File: src/rtl/priority_bcd_encoder.sv
// -----------------------------------------------------------------------------
// priority_bcd_encoder
//
// Registered priority encoder for the switch bank that drives the seven-segment
// displays. The switch bus and mode bit are brought into the clock domain with a
// two-flop synchroniser. A registered encoder finds the highest set switch
// (MODE_I = 0) or the lowest set switch (MODE_I = 1). When that result differs
// from the displayed one, a sequential double-dabble FSM converts the index to
// NUM_DIGITS BCD digits. The digits are then presented with a one-cycle strobe.
//
// Optional build macro:
//   LEADING_ZERO_BLANK_EN - blank (4'hF) every digit above the most significant
//                           nonzero digit. Digit 0 is never blanked.
//
// Ports:
//   CLOCK_50_I  in   1               system clock, rising edge
//   resetn      in   1               synchronous active-low reset
//   SWITCH_I    in   NUM_SWITCHES    asynchronous switch inputs
//   MODE_I      in   1               0 = MSB priority, 1 = LSB priority
//   HOLD_I      in   1               1 = do not start a new conversion
//   DIGITS_O    out  4*NUM_DIGITS    BCD digits, digit 0 in [3:0], 4'hF = blank
//   INDEX_O     out  INDEX_W         displayed binary index
//   ANY_O       out  1               displayed result had a switch set
//   BUSY_O      out  1               FSM in CONVERT or DONE
//   UPDATE_O    out  1               one-cycle pulse when outputs change
// -----------------------------------------------------------------------------
`timescale 1ns/1ps

module priority_bcd_encoder #(
    parameter int NUM_SWITCHES = 18,
    parameter int NUM_DIGITS   = 2,
    parameter int INDEX_W      = $clog2(NUM_SWITCHES)
) (
    input  logic                    CLOCK_50_I,
    input  logic                    resetn,
    input  logic [NUM_SWITCHES-1:0] SWITCH_I,
    input  logic                    MODE_I,
    input  logic                    HOLD_I,
    output logic [4*NUM_DIGITS-1:0] DIGITS_O,
    output logic [INDEX_W-1:0]      INDEX_O,
    output logic                    ANY_O,
    output logic                    BUSY_O,
    output logic                    UPDATE_O
);

    localparam int BCD_W = 4 * NUM_DIGITS;
    localparam int SR_W  = BCD_W + INDEX_W;
    localparam int CNT_W = $clog2(INDEX_W + 1);

    if (NUM_SWITCHES < 2 || NUM_SWITCHES > 64) begin : g_bad_switches
        $error("priority_bcd_encoder: NUM_SWITCHES must be in 2..64");
    end
    if (10 ** NUM_DIGITS < NUM_SWITCHES) begin : g_bad_digits
        $error("priority_bcd_encoder: NUM_DIGITS too small for NUM_SWITCHES");
    end

    typedef enum logic [1:0] {
        IDLE,
        CONVERT,
        DONE
    } state_t;

    state_t                  state;
    logic [NUM_SWITCHES-1:0] sw_meta, sw_sync;
    logic                    mode_meta, mode_sync;
    logic                    enc_any, enc_any_d;
    logic [INDEX_W-1:0]      enc_idx, enc_idx_d;
    logic                    lat_any;
    logic [INDEX_W-1:0]      lat_idx;
    logic [SR_W-1:0]         sr, sr_adj, sr_next;
    logic [CNT_W-1:0]        shift_cnt;
    logic [BCD_W-1:0]        bcd, digits_fmt;

    // Priority search: the last match in loop order wins, so the loop
    // direction selects highest-set (ascending) or lowest-set (descending).
    // NOTE: every always_comb output gets a default first so no latch is inferred.
    always_comb begin
        enc_any_d = |sw_sync;
        enc_idx_d = '0;
        if (mode_sync) begin
            for (int i = NUM_SWITCHES - 1; i >= 0; i--)
                if (sw_sync[i]) enc_idx_d = INDEX_W'(i);
        end else begin
            for (int i = 0; i < NUM_SWITCHES; i++)
                if (sw_sync[i]) enc_idx_d = INDEX_W'(i);
        end
    end

    // One double-dabble step: correct each BCD nibble, then shift the whole
    // register left by one. The BCD field sits above the binary field.
    // NOTE: combinational logic uses blocking '=' so later lines see earlier results.
    always_comb begin
        sr_adj = sr;
        for (int d = 0; d < NUM_DIGITS; d++)
            if (sr_adj[INDEX_W + 4*d +: 4] >= 4'd5)
                sr_adj[INDEX_W + 4*d +: 4] = sr_adj[INDEX_W + 4*d +: 4] + 4'd3;
        sr_next = sr_adj << 1;
    end

    assign bcd = sr[SR_W-1 -: BCD_W];

    // Display formatting. A result with no switch set shows all blanks.
    always_comb begin
        digits_fmt = bcd;
`ifdef LEADING_ZERO_BLANK_EN
        begin
            logic leading;
            leading = 1'b1;
            for (int d = NUM_DIGITS - 1; d > 0; d--) begin
                if (leading && bcd[4*d +: 4] == 4'd0)
                    digits_fmt[4*d +: 4] = 4'hF;
                else
                    leading = 1'b0;
            end
        end
`endif
        if (!lat_any)
            digits_fmt = '1;
    end

    // NOTE: every register, including the shift register, is reset so a reset
    // mid-conversion leaves no stale state behind.
    always_ff @(posedge CLOCK_50_I) begin
        if (!resetn) begin
            sw_meta   <= '0;
            sw_sync   <= '0;
            mode_meta <= 1'b0;
            mode_sync <= 1'b0;
            enc_any   <= 1'b0;
            enc_idx   <= '0;
            lat_any   <= 1'b0;
            lat_idx   <= '0;
            sr        <= '0;
            shift_cnt <= '0;
            state     <= IDLE;
            DIGITS_O  <= '1;
            INDEX_O   <= '0;
            ANY_O     <= 1'b0;
            BUSY_O    <= 1'b0;
            UPDATE_O  <= 1'b0;
        end else begin
            sw_meta   <= SWITCH_I;
            sw_sync   <= sw_meta;
            mode_meta <= MODE_I;
            mode_sync <= mode_meta;
            enc_any   <= enc_any_d;
            enc_idx   <= enc_idx_d;
            UPDATE_O  <= 1'b0;

            case (state)
                IDLE: begin
                    // Inputs that moved during a conversion are caught here,
                    // so the display always converges to the current switches.
                    if ({enc_any, enc_idx} != {ANY_O, INDEX_O} && !HOLD_I) begin
                        lat_any   <= enc_any;
                        lat_idx   <= enc_idx;
                        sr        <= {{BCD_W{1'b0}}, enc_idx};
                        shift_cnt <= '0;
                        BUSY_O    <= 1'b1;
                        state     <= CONVERT;
                    end
                end
                CONVERT: begin
                    sr        <= sr_next;
                    shift_cnt <= shift_cnt + 1'b1;
                    if (shift_cnt == CNT_W'(INDEX_W - 1))
                        state <= DONE;
                end
                DONE: begin
                    INDEX_O  <= lat_idx;
                    ANY_O    <= lat_any;
                    DIGITS_O <= digits_fmt;
                    UPDATE_O <= 1'b1;
                    BUSY_O   <= 1'b0;
                    state    <= IDLE;
                end
                default: state <= IDLE;
            endcase
        end
    end

endmodule
File: config.mk
export PLATFORM = ihp-sg13g2
export DESIGN_NAME = priority_bcd_encoder
export DESIGN_NICKNAME = d
export VERILOG_FILES = /design/src/rtl/priority_bcd_encoder.sv
export SDC_FILE = /design/constraint.sdc
export NUM_CORES = 1
export LEC_CHECK = 0
export BUFFER_PORTS_ARGS = -buffer_cell sg13g2_buf_2
export CAP_MARGIN = 20
export CORE_MARGIN = 35
export CORE_UTILIZATION = 56
export DETAILED_ROUTE_END_ITERATION = 16
export PLACE_DENSITY = 0.89
export SYNTH_ARGS = -nofsm -noshare
export SYNTH_HDL_FRONTEND = slang
export SYNTH_SLANG_ARGS = --single-unit
File: constraint.sdc
create_clock -name CLOCK_50_I -period 1.42 [get_ports CLOCK_50_I]
set_input_delay 0.284 -clock CLOCK_50_I [delete_from_list [all_inputs] [get_ports CLOCK_50_I]]
set_output_delay 0.284 -clock CLOCK_50_I [all_outputs]
set_load 0.02 [all_outputs]
# Yosys cells after proc, flatten, opt, wreduce, memory -nomap -nowiden

Index checks and enable logic that the tools add are counted.
W data, S select, Z words.

Memory bits (writable): 0
Register bits: 84
Output and inout port bits: 16
Logic and storage cells: 86
ROM bits: 0
Memories: 0
Bits in latches: 0
Input bits: 22

Reduce and logical (&&, ||, !) cells: 10
Bitwise operators: 0
Multiply operators: 0
Mux-type cells: 49
Shifts and indexed selects: 0
Order comparisons: 2
Divide/modulo/power cells: 0
Add/sub/neg operators: 3
Equal/unequal tests: 6

Operator list:

| cell                  | count |
|---|---|
| $mux W5               | 35 |
| $pmux W13 S2          | 1 |
| $reduce_or A18 Y1     | 1 |
| $mux W13              | 1 |
| $ge A4 B3 Y1 const B  | 2 |
| $mux W8               | 1 |
| $reduce_and A2 Y1     | 4 |
| $mux W3               | 2 |
| $ne A6 B6 Y1          | 1 |
| $pmux W3 S2           | 1 |
| $add A4 B2 Y4 const B | 1 |
| $mux W2               | 2 |
| $mux W4               | 1 |
| $ne A2 B2 Y1 const B  | 2 |
| $pmux W2 S2           | 1 |
| $reduce_bool A2 Y1    | 2 |
| $add A3 B1 Y3 const B | 1 |
| $add A3 B2 Y3 const B | 1 |
| $eq A3 B3 Y1 const B  | 1 |
| $mux W1               | 3 |
| $eq A2 B1 Y1 const B  | 1 |
| $eq A2 B2 Y1 const B  | 1 |
| $logic_not A2 Y1      | 1 |
| $pmux W1 S2           | 1 |
| other kinds (2)       | 2 |

# Longest topological paths before layout

Gate-level depths: netlist (run 1).

Word-level depth: 19
Depth in mapped cells: 7
Mapped depth without buffers: 5

# Least setup slack after synthesis (run 1)

No wires, ideal clock.

Path kind: register to register
Start point: register INDEX_O[3]
End point: register lat_any
Stages on the path, launching flop included: 8
Setup time: 0.127 ns
Required time: 1.293 ns
Data arrival time: 0.927 ns
Path buffers: 2
Period minus slack after synthesis: 1.053 ns
Setup slack: 0.367 ns
Cells stage by stage: dfrbpq_1 > xnor2_1 > nand4_1 > o21ai_1 > buf_4 > buf_8 > nand3_1 > o21ai_1

Word-level cells in the longest chain between the ends: 3

Ends and longest elaborated chain:

| what                        | RTL line | text |
|---|---|---|
| start: declaration          | 40       | `output logic [INDEX_W-1:0] INDEX_O,` |
| start signal: assignment    | 170      | `INDEX_O <= lat_idx;` |
| $ne A6 B6 Y1                | 154      | `if ({enc_any, enc_idx} != {ANY_O, INDEX_O} && !HOLD_I) begin` |
| $logic_and A1 B1 Y1         | 154      |  |
| $reduce_and A2 Y1 (no line) | n/a      |  |
| end signal: assignment      | 155      | `lat_any <= enc_any;` |
| end: declaration            | 68       | `logic lat_any;` |

Every way passes these cells.
A chain may end at the register's enable or synchronous reset.

# Worst setup path after layout (run 1)

Start point: register INDEX_O[3]
End point: register sr[8]

Word-level cells in the longest chain between the ends: 4

Ends and longest elaborated chain:

| what                        | RTL line | text |
|---|---|---|
| $ne A6 B6 Y1                | 154      |  |
| $logic_and A1 B1 Y1         | 154      |  |
| $ne A2 B2 Y1 (no line)      | n/a      |  |
| $reduce_and A2 Y1 (no line) | n/a      |  |
| end signal: assignment      | 157      | `sr <= {{BCD_W{1'b0}}, enc_idx};` |
| end signal: assignment      | 164      | `sr <= sr_next;` |
| end: declaration            | 70       | `logic [SR_W-1:0] sr, sr_adj, sr_next;` |

Every way passes these cells.

==> flow_summary.ini, run 1 <==
[sta]
fin_setup_tns_ns = 0
period_share_pct = 84.1
finalHoldViolCount = 0
drv_fanout = 1
max_freq_ghz = 0.837
fin_ws_ns = 0.225
rsz0062_at_grt = no
slew_viol_final = 0
timing.final.setup_violations = 0
skew_ns = 0.00314
fin_crit_ns = 1.19
tightest_slew_ns = 0.367
maxSlewHeadroom_pct = 85.4

[die]
num_rows = 28
taps = 0
start_util_pct = 58.1
die_height_um = 180
top_level_ports = 38
fp.dieArea_mm2 = 0.0322
die_w_um = 180
core_area_mm2 = 0.0116

[synth]
yosysTopAreaCellShare_pct = 61.2
synth_top_cell_by_area = dfrbpq_1
synthFlopType = dfrbpq_1
synthTopCellsByCount = dfrbpq_1, and2_1, o21ai_1
synth_most_common_cell = dfrbpq_1
yosys_warnings = 1
yosysSeqAreaShare_pct = 61.2
yosysUniqueCellTypes = 30
synth_cells = 361
avgSynthCellArea_um2 = 18.6
synthTopCellsByArea = dfrbpq_1, and2_1, o21ai_1
synthesis.area_mm2 = 0.00672
synth-seq-cells = 84

[run_status]
status = finished, violations left
violations = fanout limit

[clocking]
ctsResizeCount = 0
cts_tree = built
clk_latency_ns = 0.34
clk_pin_slew_ns = 0.03
numCtsBuffers = 17
htreeDepth = 4
cts_root_buf = buf_4
clock-sinks = 84
cts_buffer_depth = 2

[layout]
syn_to_final_growth_pct = 21.5
nNetsFinal = 532
drive_gt1_share_pct = 12.9
final_util_pct = 70.6
fillerInstances = 521
final_cells = 520
n_antenna_cell = 0

[global_route]
antenna_found_initial = 0
grt_pass1_vias = 2745
track_usage_pct = 4.86
grt_pass1_wl_um = 17500
grt-ovfl-total = 0
grt_max_degree = 17

[route]
via_count = 2850
drt_wl_total_um = 11000
firstDrtPassIters = 4
viasPerCell = 5.48
drtAntennaViolNets = 0
wl_per_cell_um = 21.2
drc_errors = 0
drt_iter0_drc = 215

[critical_path]
endpoint_kind = register
path_cells = xnor2_1 > nand4_1 > o21ai_1 > buf_2 > o21ai_1 > a21oi_1
critPathCapture = sr[8]
crit_arrival_ns = 1.40
crit_fanout = 8
slowest_delay_ns = 0.23
r2r-end = sr[8]
cpMostUsedCell = o21ai_1
r2r_slack_ns = 0.23
cpMaxStageDelayCell = o21ai_1
worst_r2r_path_depth = 6
crit-reg2reg-launch = INDEX_O[3]
cp-start-kind = register
crit_type = reg -> reg
startpoint = INDEX_O[3]
required_ns = 1.63

[power_and_ir_drop]
power.density_mw_per_mm2 = 625
leakage_nw = 261
ir_drop_mv = 5.61

[run]
max_cap_viol_count = 0

[placed_design]
dp_hpwl_um = 8520
place_congestion = 0.501
dp.cells = 489
portBuffers = 37
dp_slack_ns = 0.138

[min_path]
hold_path.class = in -> reg
[state kept, by name, indices dropped and copies added (netlist names)]
name and count:
sw_meta 18, sw_sync 18, sr 13, DIGITS_O 8, INDEX_O 5, enc_idx 5
lat_idx 5, shift_cnt 3, state 2, ANY_O 1, BUSY_O 1, UPDATE_O 1
enc_any 1, lat_any 1, mode_meta 1, mode_sync 1
[metal layers]
layer / GRT usage [%] / wire length (um) / up-vias
Metal1: - / - / 1516
Metal2: 13.2 / 6100 / 1230
Metal3: 6.92 / 4320 / 104
Metal4: 0.0278 / 574 / 0
Metal5: 0 / 0 / -
[placed cells by master (no fill, tap or decap), drive strengths merged, types with 3 or more instances in the layout]
cell | synthesis | routed
tiehi | 1 | 84
or3 | 3 | 3
a22oi | 6 | 6
buf | 19 | 83
o21ai | 38 | 38
xnor2 | 7 | 7
nand3 | 18 | 18
nand2b | 14 | 14
nor2 | 20 | 20
nor3 | 14 | 14
and2 | 40 | 40
nor4 | 7 | 7
nand3b | 7 | 7
mux2 | 4 | 4
a221oi | 3 | 3
nor2b | 7 | 7
dfrbpq | 84 | 84
a21oi | 23 | 23
or2 | 6 | 6
inv | 11 | 23
nand2 | 25 | 25
[cells by family after synthesis]
group / count (synthesis) / synth area share, %
flops: 84 / 61.2
xor+xnor: 7 / 1.51
mux: 4 / 1.08
compound gates: 70 / 9.85
buf+inv: 30 / 3.56
other cells: 1 / 0.108
simple gates: 165 / 22.7
[where the power goes]
group          internal, mW  total (mW)  switching (mW)
combinational         0.129       0.303           0.174
sequential             3.28        3.33          0.0453
clock                 0.874        1.48           0.602
[final cells by class]
| class | instances | area [um^2] | area share [%] |
|---|---|---|---|
| Clock buffer | 17 | 392 | 4.80 |
| Clock inverter | 12 | 65.3 | 0.799 |
| Inverter | 11 | 59.9 | 0.733 |
| Multi-Input combinational cell | 246 | 2360 | 28.9 |
| Sequential cell | 84 | 4120 | 50.4 |
| Tie cell | 84 | 610 | 7.46 |
| Timing Repair Buffer | 66 | 568 | 6.95 |
[stage by stage]
step | power [mW] | area [um^2] | hold slack (ns)
after floorplan | 3.58 | 7330 | 0.244
after global placement | 3.63 | 7700 | 0.246
after detailed placement | 3.65 | 7700 | 0.251
after CTS | 5.13 | 8160 | 0.0844
after global routing | 5.28 | 8170 | 0.0646
final | 5.11 | 8170 | 0.0993
[critical path: cells and delay by family (launching register included)]
family / cells / cell delay, ns
buffers and inverters: 1 / 0.19
xor gates and xnor gates: 1 / 0.11
and+or+nand+nor: 1 / 0.16
AOI/OAI and AO/OA: 3 / 0.41
DFF: 1 / 0.22
[how the worst min path moves through the flow]
stage | cells past startpoint | to | from
2_1_floorplan | 1 | sw_sync[5] | sw_meta[5]
6_report | 2 | sw_meta[9] | SWITCH_I[9]
3_5_place_dp | 1 | sw_sync[12] | sw_meta[12]
5_1_grt | 2 | sw_meta[4] | SWITCH_I[4]
3_3_place_gp | 1 | sw_sync[5] | sw_meta[5]
4_1_cts | 2 | sw_meta[9] | SWITCH_I[9]
[what timing repair did]
action,CTS,global route
endpoints found under the setup margin,0,1
setup buffers,0,2
hold buffers,0,0
(Power assumes the default switching activity.)
==> inputs of run 2 (changes only) <==
- CORE_UTILIZATION: 56 -> 52
- PLACE_DENSITY: 0.89 -> 0.87
- clock period: 1.42 -> 1 ns (I/O delays scaled with it)
==> flow_summary.ini, run 2 (synthesized netlist as in run 1, its figures left out) <==
[run_status]
status = finished, violations left
violations = fanout limit, setup timing

[global_route]
grt_max_degree = 17
grt-ovfl-total = 0
grt_pass1_wl_um = 17800
antenna_found_initial = 0
track_usage_pct = 4.68
grt_pass1_vias = 2778

[clocking]
clk_pin_slew_ns = 0.04
clock-sinks = 84
numCtsBuffers = 17
clk_latency_ns = 0.34
cts_buffer_depth = 2
cts_root_buf = buf_4
cts_tree = built
htreeDepth = 4

[placed_design]
placed_cell_area_mm2 = 0.00793
dp_slack_ns = -0.124
place_congestion = 0.491
dp_hpwl_um = 8640
portBuffers = 37

[route]
wl_per_cell_um = 22.3
top_layer = Metal4
wl_metal3_um = 4630
drt_iter0_drc = 200
drtAntennaViolNets = 0
drc_errors = 0
via_count = 3074
firstDrtPassIters = 4
wl_metal2_um = 7460
dr_wl_metal4_um = 605
viasPerCell = 5.39
drt_wl_total_um = 12700

[critical_path]
cp-start-kind = register
cpMaxStageDelayCell = dfrbpq_1
crit_family = compound AO/OA/AOI/OAI gates
crit_type = reg -> reg
cpMostUsedCell = o21ai_1
required_ns = 1.20
crit_fanout = 8
path_buf_inv = 2
slowest_delay_ns = 0.19
crit_arrival_ns = 1.36
endpoint_kind = register
path_cells = xnor2_1 > nand4_1 > o21ai_1 > buf_2 > buf_8 > o21ai_1 > a21oi_1

[sta]
drv_fanout = 1
fin_crit_ns = 1.15
period_share_pct = 115
fin_setup_tns_ns = -2.54
max_freq_ghz = 0.867
timing.final.setup_violations = 24
rsz0062_at_grt = yes
maxSlewHeadroom_pct = 92.4
skew_ns = 0.00699
fin_ws_ns = -0.153
tightest_slew_ns = 0.191
finalHoldViolCount = 0
slew_viol_final = 0

[die]
fp.dieArea_mm2 = 0.0338
die_height_um = 184
top_level_ports = 38
num_rows = 29
taps = 0
start_util_pct = 54.1
core_area_mm2 = 0.0124
die_w_um = 184

[layout]
n_antenna_cell = 0
nNetsFinal = 579
final_common_cell = tiehi
final_util_pct = 71.2
most-common-layout-cells = tiehi, dfrbpq_1, buf_2, buf_1, and2_1
reg_top3 = sw_meta: 18 flops, sw_sync: 18 flops, sr: 13 flops
drive_gt1_share_pct = 15.8
fillerInstances = 544
syn_to_final_growth_pct = 31.4
final_cell_area_mm2 = 0.00884

[min_path]
hold_path.class = in -> reg

[power_and_ir_drop]
leakage_nw = 283
power.density_mw_per_mm2 = 848
ir_drop_mv = 6.06

[run]
max_cap_viol_count = 0
## run 2: through the flow
step	total power, mW	hold slack [ns]	cells
2_1_floorplan	5.08	0.244	444
5_1_grt	7.74	0.0700	570
3_3_place_gp	5.21	0.246	514
6_report	7.49	0.0842	570
4_1_cts	7.45	0.000359	557
3_5_place_dp	5.24	0.251	515
## run 2: worst paths after layout
check        cells after the start           to         from  slack, ns
min                              3   enc_idx[4]       resetn       0.08
max reg2reg                      7       sr[12]   enc_idx[4]      -0.15
min reg2reg                      1  sw_sync[17]  sw_meta[17]       0.26
max                              7       sr[12]   enc_idx[4]      -0.15
## run 2: worst reg2reg max path, delay by kind of cell (launching register included)
kind | cells | stage delay (ns)
AO/OA/AOI/OAI | 3 | 0.33
XOR/XNOR | 1 | 0.09
buffers and inverters | 2 | 0.25
flip-flops | 1 | 0.19
AND/OR/NAND/NOR | 1 | 0.17
## run 2: area by class of cell
cell class	count	area, um^2	area share, %
clock buffer	20	414	4.68
tie	84	610	6.90
timing repair buffer	113	1160	13.1
clock inverter	12	65.3	0.739
multi-input combinational	246	2410	27.2
inverter	11	59.9	0.678
sequential	84	4120	46.7
## run 2: power by group
group	internal, mW	switching [mW]
clock network	1.28	0.913
registers	4.66	0.0642
logic	0.294	0.288
total	6.23	1.27
## run 2: metal layers
layer / vias up / track usage (%)
Metal5: - / 0
Metal4: 0 / 0
Metal3: 86 / 6.39
Metal2: 1377 / 13.0
Metal1: 1611 / -
## run 2: repair_timing
| item | in CTS | in global routing |
|---|---|---|
| pin swaps | 28 | 7 |
| hold buffers | 7 | 12 |
| gates resized for setup | 9 | 7 |
| setup endpoints to repair | 23 | 36 |
| hold endpoints to repair | 7 | 12 |
| setup buffers | 3 | 1 |
==> inputs of run 3 (changes only) <==
- CORE_UTILIZATION: 52 -> 45
- PLACE_DENSITY: 0.87 -> 0.78
==> flow_summary.ini, run 3 (synthesized netlist as in run 1, its figures left out) <==
[placed_design]
dp_hpwl_um = 8530
dp_slack_ns = -0.175
dp.cells = 513
portBuffers = 37
place_congestion = 0.500
placed_cell_area_mm2 = 0.00792

[global_route]
track_usage_pct = 4.12
grt_pass1_wl_um = 17100
antenna_found_initial = 0
grt-ovfl-total = 0
grt_pass1_vias = 2736
grt_max_degree = 17

[power_and_ir_drop]
pwr-share-comb_pct = 7.9
p_int_mw = 6.20
switching_share_pct = 16.3
power_switching_mw = 1.21
clkPwrFrac_pct = 28.4
seqPwrFrac_pct = 63.7
power.density_mw_per_mm2 = 843
fin_total_pwr_mw = 7.41
leakage_nw = 397
ir_drop_mv = 13.1

[layout]
reg_top3 = sw_meta: 18 flops, sw_sync: 18 flops, sr: 13 flops
syn_to_final_growth_pct = 30.7
final_cell_area_mm2 = 0.00879
regArea_mm2 = 0.00413
fillerInstances = 717
most-common-layout-cells = tiehi, dfrbpq_1, buf_2, and2_1, o21ai_1
drive_gt1_share_pct = 17.8
multiInputGateArea_mm2 = 0.00241
final_cells = 563
n_antenna_cell = 0
final_common_cell = tiehi
nNetsFinal = 575
final_util_pct = 61.5

[critical_path]
required_ns = 1.20
slowest_delay_ns = 0.19
crit_fanout = 6
cpMaxStageDelayCell = dfrbpq_2
crit_type = reg -> reg
endpoint_kind = register
cpMostUsedCell = o21ai_1
crit_arrival_ns = 1.35
cp-start-kind = register
path_cells = xnor2_1 > nand4_1 > o21ai_1 > buf_2 > buf_8 > nand3_1 > o21ai_1

[run]
max_cap_viol_count = 0

[run_status]
violations = fanout limit, setup timing
status = finished, violations left

[die]
taps = 0
die_height_um = 192
fp.dieArea_mm2 = 0.0370
core_area_mm2 = 0.0143
start_util_pct = 47.1
top_level_ports = 38
num_rows = 31
die_w_um = 192

[sta]
rsz0062_at_grt = yes
slew_viol_final = 0
max_freq_ghz = 0.868
skew_ns = 0.00192
tightest_slew_ns = 0.192
fin_ws_ns = -0.151
period_share_pct = 115
drv_fanout = 1
fin_setup_tns_ns = -2.55
timing.final.setup_violations = 24
finalHoldWorstSlack_ns = 0.0216
maxSlewHeadroom_pct = 92.3
fin_crit_ns = 1.15
finalHoldViolCount = 0

[route]
via_count = 2979
wl_per_cell_um = 20.5
drc_errors = 0
wl_metal3_um = 4620
top_layer = Metal4
wl_metal2_um = 6310
drtAntennaViolNets = 0
viasPerCell = 5.29
dr_wl_metal4_um = 609
drt_wl_total_um = 11500
firstDrtPassIters = 4
drt_iter0_drc = 179

[clocking]
clk_latency_ns = 0.33
clk_pin_slew_ns = 0.03
cts_root_buf = buf_4
clock-sinks = 84
htreeDepth = 4
numCtsBuffers = 17
cts_tree = built
cts_buffer_depth = 2

[min_path]
hold_path.class = in -> reg
## run 3: cell types whose count changed in the layout (fill, tap and decap cells not counted), sizes merged
cell,previous run,this run
dlygate4sd3,19,14
buf,114,112
## run 3: per-layer routing
| metal | vias to the layer above | GRT usage (%) |
|---|---|---|
| Metal2 | 1271 | 10.5 |
| Metal4 | 0 | 0.107 |
| Metal3 | 106 | 6.28 |
| Metal1 | 1602 | - |
| Metal5 | - | 0 |
## run 3: layout make-up
cell class | instances | share of cell area (%)
clock buffers | 17 | 4.46
clock inverters | 12 | 0.743
inverters | 11 | 0.681
multi-input cells | 246 | 27.4
flip-flops and latches | 84 | 46.9
tie cells | 84 | 6.94
repair buffers | 109 | 12.8
## run 3: critical path: cells and delay by family (launching register included)
family	cells	cell delay, ns
AND/OR/NAND/NOR	2	0.27
buffers and inverters	2	0.23
AO/OA/AOI/OAI	2	0.23
flip-flops	1	0.19
XOR/XNOR	1	0.11
## run 3: path summary, 6_finish.rpt
path / endpoint / from / cells past startpoint / slack (ns)
max: sr[7] / INDEX_O[1] / 7 / -0.15
min: sw_meta[9] / SWITCH_I[9] / 2 / 0.02
max reg2reg: sr[7] / INDEX_O[1] / 7 / -0.15
min reg2reg: sw_sync[5] / sw_meta[5] / 1 / 0.25
## run 3: repair_timing
item | CTS | global route
hold endpoints to repair | 0 | 14
setup endpoints to repair | 26 | 41
hold buffers | 0 | 14
setup buffers | 3 | 5
gates resized for setup | 11 | 14
pin swaps | 14 | 14
## run 3: power by group through the flow
stage / clock [mW] / sequential (mW) / combinational (mW)
2_1_floorplan: 0 / 4.75 / 0.330
3_3_place_gp: 0 / 4.76 / 0.449
3_5_place_dp: 0 / 4.76 / 0.466
4_1_cts: 2.16 / 4.71 / 0.515
5_1_grt: 2.27 / 4.72 / 0.646
6_report: 2.10 / 4.72 / 0.589
